--- config.mk ---
export PLATFORM = ihp-sg13g2
export DESIGN_NAME = vend_sequencer
export DESIGN_NICKNAME = d
export VERILOG_FILES = /design/src/rtl/vend_sequencer.sv
export SDC_FILE = /design/constraint.sdc
export NUM_CORES = 1
export LEC_CHECK = 0
export ABC_CLOCK_PERIOD_IN_PS = 2100
export BUFFER_PORTS_ARGS = -buffer_cell sg13g2_buf_2
export CAP_MARGIN = 25
export CORE_MARGIN = 24
export CORE_UTILIZATION = 50
export DETAILED_ROUTE_END_ITERATION = 16
export GPL_ROUTABILITY_DRIVEN = 0
export GPL_TIMING_DRIVEN = 0
export HOLD_SLACK_MARGIN = 0.08
export PLACE_DENSITY_LB_ADDON = 0.1
export SETUP_SLACK_MARGIN = 0.5
export SLEW_MARGIN = 0
export SYNTH_ARGS = -nofsm -noshare
export SYNTH_HDL_FRONTEND = slang
export SYNTH_SLANG_ARGS = --single-unit
--- constraint.sdc ---
create_clock -name clk -period 2.1 [get_ports clk]
set_input_delay 0.42 -clock clk [delete_from_list [all_inputs] [get_ports clk]]
set_output_delay 0.42 -clock clk [all_outputs]
set_load 0.02 [all_outputs]
--- src/rtl/vend_sequencer.sv ---
// vend_sequencer: vending controller FSM (collect, calc, dispense, payout).
// Define VEND_AUDIT_EN to add the sales_count/revenue audit counters.
module vend_sequencer #(
  parameter int N          = 7,
  parameter int PRICE0     = 35,
  parameter int PRICE1     = 50,
  parameter int PRICE2     = 65,
  parameter int PRICE3     = 90,
  parameter int MAX_CREDIT = 100,
  parameter int TIMEOUT    = 255
) (
  input  logic         clk,
  input  logic         rstn,
  input  logic         coin_valid,
  input  logic [1:0]   coin_type,
  input  logic         item_valid,
  input  logic [1:0]   item_sel,
  input  logic         cancel,
  input  logic [N-1:0] change_in,
  input  logic         coin_out_ready,
  output logic [15:0]  accumulator,
  output logic [15:0]  item_val,
  output logic         change_calculator_en,
  output logic         coin_reject,
  output logic         price_low,
  output logic         dispense,
  output logic         coin_out_valid,
  output logic [1:0]   coin_out_type,
  output logic         done
`ifdef VEND_AUDIT_EN
  ,
  output logic [15:0]  sales_count,
  output logic [15:0]  revenue
`endif
);
  localparam int TW = $clog2(TIMEOUT + 1);
  typedef enum logic [2:0] {IDLE, COLLECT, CALC, DISPENSE, PAYOUT} state_t;
  state_t         state_q;
  logic [15:0]    acc_q, item_q, coin_amt, price;
  logic [N-1:0]   rem_q, pay;
  logic [TW-1:0]  timer_q;
  logic [1:0]     cot_q;
  logic [16:0]    sum;
  logic           en_q, rej_q, low_q, disp_q, cov_q, done_q, refund, over;
  function automatic logic [N-1:0] amt_of(input logic [1:0] t);
    return t == 2'd0 ? N'(5) : t == 2'd1 ? N'(10) : t == 2'd2 ? N'(25) : N'(50);
  endfunction
  function automatic logic [1:0] pick(input logic [N-1:0] r);
    return r >= N'(50) ? 2'd3 : r >= N'(25) ? 2'd2 : r >= N'(10) ? 2'd1 : 2'd0;
  endfunction
  always_comb begin
    coin_amt = 16'(amt_of(coin_type));
    price    = item_sel == 2'd0 ? 16'(PRICE0) : item_sel == 2'd1 ? 16'(PRICE1) :
               item_sel == 2'd2 ? 16'(PRICE2) : 16'(PRICE3);
    sum      = 17'(acc_q) + 17'(coin_amt);
    over     = sum > 17'(MAX_CREDIT);
    refund   = cancel || timer_q == TW'(TIMEOUT);
    // Next remaining change: fresh result, held value, or after the current coin is taken
    pay      = state_q == CALC ? change_in : state_q == DISPENSE ? rem_q : rem_q - amt_of(cot_q);
  end
  always_ff @(posedge clk) begin
    if (!rstn) begin
      state_q <= IDLE;
      acc_q   <= '0;
      item_q  <= '0;
      rem_q   <= '0;
      timer_q <= '0;
      cot_q   <= '0;
      en_q    <= 1'b0;
      rej_q   <= 1'b0;
      low_q   <= 1'b0;
      disp_q  <= 1'b0;
      cov_q   <= 1'b0;
      done_q  <= 1'b0;
    end else begin
      en_q   <= 1'b0;
      low_q  <= 1'b0;
      disp_q <= 1'b0;
      rej_q  <= coin_valid && state_q != IDLE &&
                (state_q != COLLECT || refund || item_valid || over);
      case (state_q)
        IDLE: if (coin_valid) begin
          acc_q   <= sum[15:0];
          timer_q <= '0;
          state_q <= COLLECT;
        end
        COLLECT: begin
          timer_q <= timer_q + 1'b1;
          if (refund) begin
            item_q  <= '0;
            en_q    <= 1'b1;
            state_q <= CALC;
          end else if (item_valid && acc_q >= price) begin
            item_q  <= price;
            en_q    <= 1'b1;
            state_q <= CALC;
          end else if (item_valid) begin
            low_q   <= 1'b1;
            timer_q <= '0;
          end else if (coin_valid) begin
            timer_q <= '0;
            if (!over) acc_q <= sum[15:0];
          end
        end
        CALC: begin
          rem_q <= pay;
          if (item_q != '0) begin
            disp_q  <= 1'b1;
            state_q <= DISPENSE;
          end else begin
            done_q  <= pay == '0;
            cov_q   <= pay != '0;
            cot_q   <= pick(pay);
            state_q <= PAYOUT;
          end
        end
        DISPENSE: begin
          done_q  <= pay == '0;
          cov_q   <= pay != '0;
          cot_q   <= pick(pay);
          state_q <= PAYOUT;
        end
        PAYOUT: if (done_q) begin
          done_q  <= 1'b0;
          acc_q   <= '0;
          item_q  <= '0;
          state_q <= IDLE;
        end else if (coin_out_ready) begin
          rem_q  <= pay;
          done_q <= pay == '0;
          cov_q  <= pay != '0;
          cot_q  <= pick(pay);
        end
        default: state_q <= IDLE;
      endcase
    end
  end
  assign accumulator          = acc_q;
  assign item_val             = item_q;
  assign change_calculator_en = en_q;
  assign coin_reject          = rej_q;
  assign price_low            = low_q;
  assign dispense             = disp_q;
  assign coin_out_valid       = cov_q;
  assign coin_out_type        = cot_q;
  assign done                 = done_q;
`ifdef VEND_AUDIT_EN
  logic [15:0] sales_q, rev_q;
  always_ff @(posedge clk) begin
    if (!rstn) begin
      sales_q <= '0;
      rev_q   <= '0;
    end else if (disp_q) begin
      sales_q <= sales_q + 16'd1;
      rev_q   <= rev_q + item_q;
    end
  end
  assign sales_count = sales_q;
  assign revenue     = rev_q;
`endif
endmodule
==> results.json, run 1 <==
{
  "post-route-period-util_pct": 89.7,
  "endpoint_kind": "register",
  "power_density_nw_per_um2": 285,
  "core-area_um2": 13400,
  "yosysTopAreaCellShare_pct": 33.6,
  "hold_viol_final": 0,
  "ir_drop_mv": 11.4,
  "crit_start": "accumulator[0]",
  "placed_cells": 666,
  "grt-ovfl-total": 0,
  "taps": 0,
  "ys_warn_count": 1,
  "synth_area_leaders": "dfrbpq_1, o21ai_1, a21oi_1",
  "vias": 4385,
  "root_buffer": "buf_4",
  "maxCapViolCount": 0,
  "vias_per_cell": 5.96,
  "first_pass_iters": 5,
  "critPathTopFamily": "simple AND/OR/NAND/NOR gates",
  "critPathMaxFanout": 8,
  "insertion_delay_ns": 0.24,
  "syn_area_per_cell_um2": 13.0,
  "setup_slack_ns": 0.216,
  "setup_viol": 0,
  "layout_commonest_cell": "buf_1",
  "final_cell_count_no_fill": 736,
  "path_buf_inv": 5,
  "fin_crit_ns": 1.88,
  "io_buffers": 41,
  "worstPathRequired_ns": 2.22,
  "worst_pin_slew_ns": 0.370,
  "cts_tree": "built",
  "wirelength_mm": 17.0,
  "placement_rows": 30,
  "hp-class": "reg -> reg",
  "hpwlAfterDp_mm": 12.6,
  "num_io_pins": 57,
  "synth_compound_area_share_pct": 18.5,
  "synth_cell_types": 35,
  "diodes": 0,
  "fp.dieH_um": 166,
  "grt_usage_pct": 8.00,
  "mostFrequentLayoutCells": "buf_1, buf_2, o21ai_1",
  "synth_comb_area_leader": "simple AND/OR/NAND/NOR gates",
  "grt_pass1_wl_mm": 26.5,
  "worstHoldStart": "rem_q[6]",
  "fmax_mhz": 531,
  "synth_top_area_cell": "dfrbpq_1",
  "synth_xor_area_share_pct": 2.49,
  "skew_ns": 0.0111,
  "drtIter0Drc": 386,
  "pre_cts_ws_ns": -0.405,
  "wire_per_inst_um": 23.1,
  "regToRegStartpoint": "accumulator[0]",
  "area_growth_syn_to_layout_pct": 32.0,
  "power_leakage_nw": 312,
  "slew_headroom_pct": 85.2,
  "clock_sinks": 48,
  "drv_fanout": 0,
  "rsz0062_at_grt": "yes",
  "antenna_left": 0,
  "outcome": "finished clean",
  "drcViolationCount": 0,
  "synthCells": 539,
  "cts_made_buffers": 9,
  "critPathKind": "reg -> reg",
  "grt_pass1_vias": 4120,
  "cp_cell_sequence": "buf_8 > buf_16 > buf_1 > and2_1 > a21oi_1 > a22oi_1 > xnor2_1 > and4_1 > or3_2 > a22oi_1 > buf_8 > buf_16 > nor4_2 > nand2b_1",
  "nNetsFinal": 755,
  "slew_violations": 0,
  "synthMuxAreaShare_pct": 2.59,
  "ys_seq_elements": 48,
  "start_util_pct": 52.3,
  "synthSimpleGateAreaFrac_pct": 33.0,
  "syn_area_um2": 7010,
  "grt_max_degree": 9,
  "layout-drive-gt1-share_pct": 22.7,
  "power_mw": 2.64,
  "yosysSeqAreaShare_pct": 33.6,
  "critPathArrivalTime_ns": 2.01,
  "clkTransAtPathRegs_ns": 0.05,
  "antenna_found_initial": 0,
  "crit_path_max_incr_delay_ns": 0.20,
  "cp_slowest_cell": "dfrbpq_2",
  "fp.dieW_um": 166,
  "start_kind": "register",
  "h-tree-depth": 3,
  "dieArea_um2": 27700,
  "clock_path_buffers": 2
}
-- area by class of cell --
class	count	area [um2]
timing repair buffer	132	1400
clock buffer	9	131
sequential	48	2360
buffer	55	646
fill	712	4140
multi-input combinational	409	4140
tie	58	421
inverter	25	154
-- path summary, 6_finish.rpt --
kind                                   endpoint  slack (ns)  cells after the start
worst max-delay path            accumulator[11]        0.22                     14
worst min-delay path                   rem_q[6]        0.33                      2
worst max register to register  accumulator[11]        0.22                     14
worst min register to register         rem_q[6]        0.33                      2
-- what timing repair did --
| action | 4_1_cts | 5_1_grt |
|---|---|---|
| setup endpoints to repair | 40 | 42 |
| gates resized for setup | 72 | 41 |
| cloned | 0 | 0 |
| hold buffers | 0 | 0 |
| setup buffers | 42 | 19 |
| pin swaps | 39 | 39 |
-- tightest hold or removal path, stage by stage (launching register included) --
cell      delay, ns
dfrbpq_1       0.19
inv_1          0.03
a221oi_1       0.06
-- state kept, by name, summed over array words and instances (netlist names) --
register,flops
timer_q,8
coin_reject,1
rem_q,7
change_calculator_en,1
item_val,6
done,1
state_q,3
coin_out_type,2
dispense,1
price_low,1
accumulator,16
coin_out_valid,1
-- synthesized netlist by cell type, drive strengths merged --
library cell,number
mux2,10
nor2b,8
nor4,8
or3,7
xor2,4
nand3,25
tielo,1
o21ai,53
a21o,10
inv,25
a22oi,10
nor3,21
nand2,53
nand4,7
and4,5
nor2,53
nand3b,6
dfrbpq,48
xnor2,8
and2,25
or2,18
buf,55
a21oi,46
nand2b,19
and3,1
a221oi,11
or4,1
tiehi,1
-- stage by stage --
stage	hold slack, ns	TNS, ns	area (um2)	util, %
final	0.327	0	9250	69.1
after global routing	0.351	0	9250	69.1
after CTS	0.331	0	8860	66.2
after detailed placement	0.319	-3.67	8060	60.2
after global placement	0.312	0	7840	58.5
after floorplan	0.293	0	7470	-
-- routing by layer --
layer	GRT usage (%)	wire length, um
Metal5	0	19
Metal4	0.112	1040
Metal3	11.7	6940
Metal2	21.3	8970
-- cell families (layout without fill, tap and decap cells) --
group                  after synthesis  after routing
AND/OR/NAND/NOR                    257            257
flip-flops                          48             48
multiplexers                        10             10
XOR/XNOR                            12             12
AO/OA/AOI/OAI                      130            130
buffers and inverters               80            221
other                                2             58
-- report_power, final --
part           internal [mW]  switching, mW
registers               1.31         0.0200
clock network          0.158          0.211
logic                  0.436          0.502
Note: power is estimated with default switching activity, not from simulation.
==> run 2, diff against run 1 <==
--- a/config.mk
+++ b/config.mk
@@ -15,6 +15,7 @@
 export GPL_TIMING_DRIVEN = 0
 export HOLD_SLACK_MARGIN = 0.08
 export PLACE_DENSITY_LB_ADDON = 0.1
+export RECOVER_POWER = 50
 export SETUP_SLACK_MARGIN = 0.5
 export SLEW_MARGIN = 0
 export SYNTH_ARGS = -nofsm -noshare
==> run 2 against run 1 <==
Against the previous run:
- die area did not move
- power fell by 0.43%
- utilization fell by 0.56 points
- clock skew barely moved
- hold slack barely moved
- critical path type is now in -> reg
- largest power group unchanged
==> results.json, run 2 (synthesis results as in run 1) <==
{
  "outcome": "finished clean",
  "ir_drop_mv": 11.6,
  "pre_cts_ws_ns": -0.405,
  "fillers": 727,
  "fmax_mhz": 525,
  "fp.dieW_um": 166,
  "drcViolationCount": 0,
  "layout_commonest_cell": "buf_1",
  "fp.dieH_um": 166,
  "num_io_pins": 57,
  "grt_max_degree": 9,
  "first_pass_iters": 5,
  "skew_ns": 0.0112,
  "vias_per_cell": 5.96,
  "final_cell_count_no_fill": 736,
  "crit_path_max_incr_delay_ns": 0.21,
  "io_buffers": 41,
  "setup_viol": 0,
  "start_util_pct": 52.3,
  "use_metal4_pct": 0.112,
  "cts_hold_buf": 0,
  "critPathArrivalTime_ns": 2.01,
  "drv_fanout": 0,
  "area_growth_syn_to_layout_pct": 30.9,
  "power_density_nw_per_um2": 286,
  "power_mw": 2.63,
  "postLayoutCoreUtil_pct": 68.5,
  "setup_slack_ns": 0.194,
  "grt_use_metal2_pct": 21.3,
  "drtIter0Drc": 393,
  "maxCapViolCount": 0,
  "slew_violations": 0,
  "clock_sinks": 48,
  "vias": 4389,
  "mostFrequentLayoutCells": "buf_1, o21ai_1, nand2_1",
  "grt_pass1_wl_mm": 26.5,
  "hold_viol_final": 0,
  "dieArea_um2": 27700,
  "placement_rows": 30,
  "wirelength_mm": 16.9,
  "fin_area_um2": 9180,
  "dpl_cell_area_um2": 8060,
  "holdWs_ns": 0.328,
  "clkTransAtPathRegs_ns": 0.04,
  "grt_usage_pct": 8.00,
  "worstPathRequired_ns": 2.21,
  "start_kind": "input port",
  "slew_headroom_pct": 85.3,
  "fin_tns_setup_ns": 0,
  "critPathMaxFanout": 8,
  "hpwlAfterDp_mm": 12.6,
  "top_usage_layer": "Metal2",
  "power_leakage_nw": 311,
  "path_buf_inv": 6,
  "endpoint_kind": "register",
  "layout-drive-gt1-share_pct": 17.9,
  "use_metal3_pct": 11.7,
  "hp-class": "reg -> reg",
  "cts_tree": "built",
  "grt_pass1_vias": 4120,
  "critPathTopFamily": "simple AND/OR/NAND/NOR gates",
  "clock_path_buffers": 2,
  "antenna_found_initial": 0,
  "antenna_left": 0,
  "diodes": 0,
  "cp_cell_sequence": "buf_16 > buf_8 > and2_1 > buf_2 > nor3_2 > a221oi_1 > buf_1 > buf_1 > nand3b_1 > and4_1 > or3_2 > a22oi_1 > buf_2 > or3_1 > nand3_1",
  "root_buffer": "buf_4",
  "largest_reg_flops": 16,
  "nNetsFinal": 755,
  "insertion_delay_ns": 0.24,
  "h-tree-depth": 3,
  "cp_slowest_cell": "or3_2",
  "cts_made_buffers": 9,
  "wire_per_inst_um": 23.0,
  "rsz0062_at_grt": "yes",
  "grt-ovfl-total": 0,
  "placed_cells": 666,
  "worst_pin_slew_ns": 0.369,
  "fin_crit_ns": 1.91,
  "taps": 0,
  "post-route-period-util_pct": 90.8,
  "critPathKind": "in -> reg",
  "core-area_um2": 13400
}
run 2: cell count changes in the layout (fill, tap and decap cells not counted):
cell	previous run	this run
dfrbpq_2	7	6
buf_4	20	19
nor2_1	40	41
nor2_2	13	12
nand2b_2	3	2
dfrbpq_1	41	42
nand2b_1	16	17
buf_2	72	41
buf_1	83	115
run 2: area by class of cell:
type | instances | area [um2] | area share [%]
Buffer | 55 | 637 | 6.94
Clock buffer | 9 | 131 | 1.42
Inverter | 25 | 154 | 1.68
Multi-Input combinational cell | 409 | 4130 | 45.0
Sequential cell | 48 | 2360 | 25.7
Tie cell | 58 | 421 | 4.59
Timing Repair Buffer | 132 | 1340 | 14.6
run 2: path summary, 6_finish.rpt:
path                                      from              end  slack (ns)  cells past startpoint
worst max-delay path              coin_type[1]   accumulator[2]        0.19                     15
worst min-delay path                  rem_q[6]         rem_q[6]        0.33                      2
worst max register to register  accumulator[0]  accumulator[11]        0.21                     14
worst min register to register        rem_q[6]         rem_q[6]        0.33                      2
run 2: power by group:
part           switching [mW]  internal, mW
clock network           0.212         0.158
logic                   0.501         0.426
registers              0.0194          1.31
run 2: repair_timing:
item	CTS	global route
gates resized for setup	72	41
setup endpoints to repair	40	42
setup buffers	42	19
pin swaps	39	39
run 2: worst register-to-register path, delay by kind of cell, from the launching register on:
kind,cells,stage delay (ns)
compound gates,3,0.34
xor+xnor,1,0.13
buf+inv,5,0.47
flops,1,0.20
simple gates,5,0.64
run 2: per-layer routing:
layer	vias to the layer above	wire [um]
Metal3	229	6930
Metal4	0	1130
Metal5	-	0
Metal2	1948	8890
Metal1	2212	-
==> run 3, diff against run 2 <==
--- a/config.mk
+++ b/config.mk
@@ -6,7 +6,7 @@
 export NUM_CORES = 1
 export LEC_CHECK = 0
 export ABC_CLOCK_PERIOD_IN_PS = 2100
-export BUFFER_PORTS_ARGS = -buffer_cell sg13g2_buf_2
+export BUFFER_PORTS_ARGS = -buffer_cell sg13g2_buf_4
 export CAP_MARGIN = 25
 export CORE_MARGIN = 24
 export CORE_UTILIZATION = 50
==> run 3 against run 2 <==
Against the previous run:
- sequential power about the same
- first-iteration DRC count is 12% lower
- setup slack better by 0.015 ns
- power is 0.53% lower
- utilization is 0.31 points higher
==> results.json, run 3 (synthesis results as in run 1) <==
{
  "outcome": "finished clean",
  "p_clk_share_pct": 13.7,
  "dpl_cell_area_um2": 8280,
  "crit_start": "accumulator[0]",
  "antenna_left": 0,
  "power_leakage_nw": 315,
  "nNetsFinal": 754,
  "critPathMaxFanout": 8,
  "antenna_found_initial": 0,
  "endpoint_kind": "register",
  "fillers": 692,
  "cts_tree": "built",
  "post-route-period-util_pct": 90.1,
  "fmax_mhz": 529,
  "critPathKind": "reg -> reg",
  "wire_per_inst_um": 23.7,
  "setup_viol": 0,
  "clkTransAtPathRegs_ns": 0.05,
  "pre_cts_ws_ns": -0.428,
  "vias_per_cell": 6.08,
  "drt-metal2-wl_mm": 8.97,
  "p_comb_share_pct": 35.4,
  "hp-class": "reg -> reg",
  "slew_violations": 0,
  "drcViolationCount": 0,
  "setup_slack_ns": 0.208,
  "p_seq_share_pct": 50.9,
  "hpwlAfterDp_mm": 12.7,
  "mostFrequentLayoutCells": "buf_1, o21ai_1, nand2_1, tiehi, dfrbpq_1",
  "holdWs_ns": 0.351,
  "h-tree-depth": 3,
  "taps": 0,
  "grt-ovfl-total": 0,
  "power_density_nw_per_um2": 283,
  "slew_headroom_pct": 84.2,
  "largest_reg_flops": 16,
  "worstPathRequired_ns": 2.21,
  "core-area_um2": 13400,
  "ir_drop_mv": 5.70,
  "first_pass_iters": 5,
  "fp.dieW_um": 166,
  "skew_ns": 0.00992,
  "use_metal4_pct": 0.303,
  "fin_area_um2": 9220,
  "worst_pin_slew_ns": 0.397,
  "grt_usage_pct": 8.24,
  "grt_pass1_wl_mm": 27.3,
  "metal4WireLength_mm": 1.35,
  "grt_use_metal2_pct": 22.1,
  "vias": 4471,
  "root_buffer": "buf_4",
  "wirelength_mm": 17.4,
  "start_kind": "register",
  "clock_path_buffers": 2,
  "insertion_delay_ns": 0.24,
  "fp.dieH_um": 166,
  "fin_crit_ns": 1.89,
  "placement_rows": 30,
  "layout-drive-gt1-share_pct": 16.2,
  "worstHoldStart": "timer_q[0]",
  "wl_metal3_mm": 7.10,
  "internal_power_mw": 1.89,
  "dieArea_um2": 27700,
  "regToRegStartpoint": "accumulator[0]",
  "drv_fanout": 0,
  "area_growth_syn_to_layout_pct": 31.5,
  "num_io_pins": 57,
  "p_switching_mw": 0.722,
  "grt_pass1_vias": 4184,
  "swShare_pct": 27.6,
  "clock_sinks": 48,
  "maxCapViolCount": 0,
  "io_buffers": 41,
  "layout_commonest_cell": "buf_1",
  "rsz0062_at_grt": "yes",
  "cts_made_buffers": 9,
  "top_usage_layer": "Metal2",
  "critPathArrivalTime_ns": 2.00,
  "grt_max_degree": 9,
  "hold_viol_final": 0,
  "start_util_pct": 52.3,
  "diodes": 0,
  "drtIter0Drc": 344,
  "use_metal3_pct": 11.7,
  "fin_tns_setup_ns": 0
}
-- run 3: critical path: stages, from the launching register on --
cell and delay, ns:
dfrbpq_1 0.20, buf_8 0.09, buf_16 0.07, nand3b_1 0.05, o21ai_1 0.09, a221oi_1 0.19
buf_4 0.14, mux2_1 0.15, and4_1 0.11, or3_2 0.21, a22oi_1 0.15, buf_8 0.13
buf_16 0.07, nand2b_1 0.06, nand3_1 0.06
-- run 3: power by group through the flow --
stage / sequential (mW) / clock, mW / combinational (mW)
after floorplan: 1.36 / 0 / 0.494
after global placement: 1.35 / 0 / 0.687
after detailed placement: 1.35 / 0 / 0.729
after CTS: 1.33 / 0.372 / 0.864
after global routing: 1.33 / 0.411 / 1.00
final: 1.33 / 0.358 / 0.924
-- run 3: path summary, 6_finish.rpt --
check	slack, ns	cells after the start	to
worst max register to register	0.21	14	accumulator[0]
worst min register to register	0.35	2	timer_q[0]
worst max-delay path	0.21	14	accumulator[0]
worst min-delay path	0.35	2	timer_q[0]
-- run 3: layout make-up --
type                    count  area (um2)  share of cell area [%]
flip-flops and latches     48        2360                    25.5
inverters                  25         142                    1.54
tie cells                  58         421                    4.57
plain buffers              55         720                    7.81
repair buffers            131        1370                    14.8
clock buffers               9         131                    1.42
multi-input cells         409        4080                    44.3
-- run 3: repair_timing --
| action | in CTS | in global routing |
|---|---|---|
| pin swaps | 37 | 25 |
| resized for setup | 67 | 36 |
| hold buffers | 0 | 0 |
| setup buffers | 44 | 16 |
| endpoints found under the setup margin | 40 | 44 |
-- run 3: per-layer routing --
layer	vias up	part of all wire, %
Metal1	2207	-
Metal2	2002	51
Metal3	258	41
Metal4	4	7.7
Metal5	-	0.069
-- run 3: metrics by stage --
step	power, mW	std cells	utilization (%)
3_3_place_gp	2.03	636	60.2
2_1_floorplan	1.86	595	-
5_1_grt	2.75	735	68.8
4_1_cts	2.57	719	68.0
6_report	2.61	735	68.8
3_5_place_dp	2.08	666	61.8
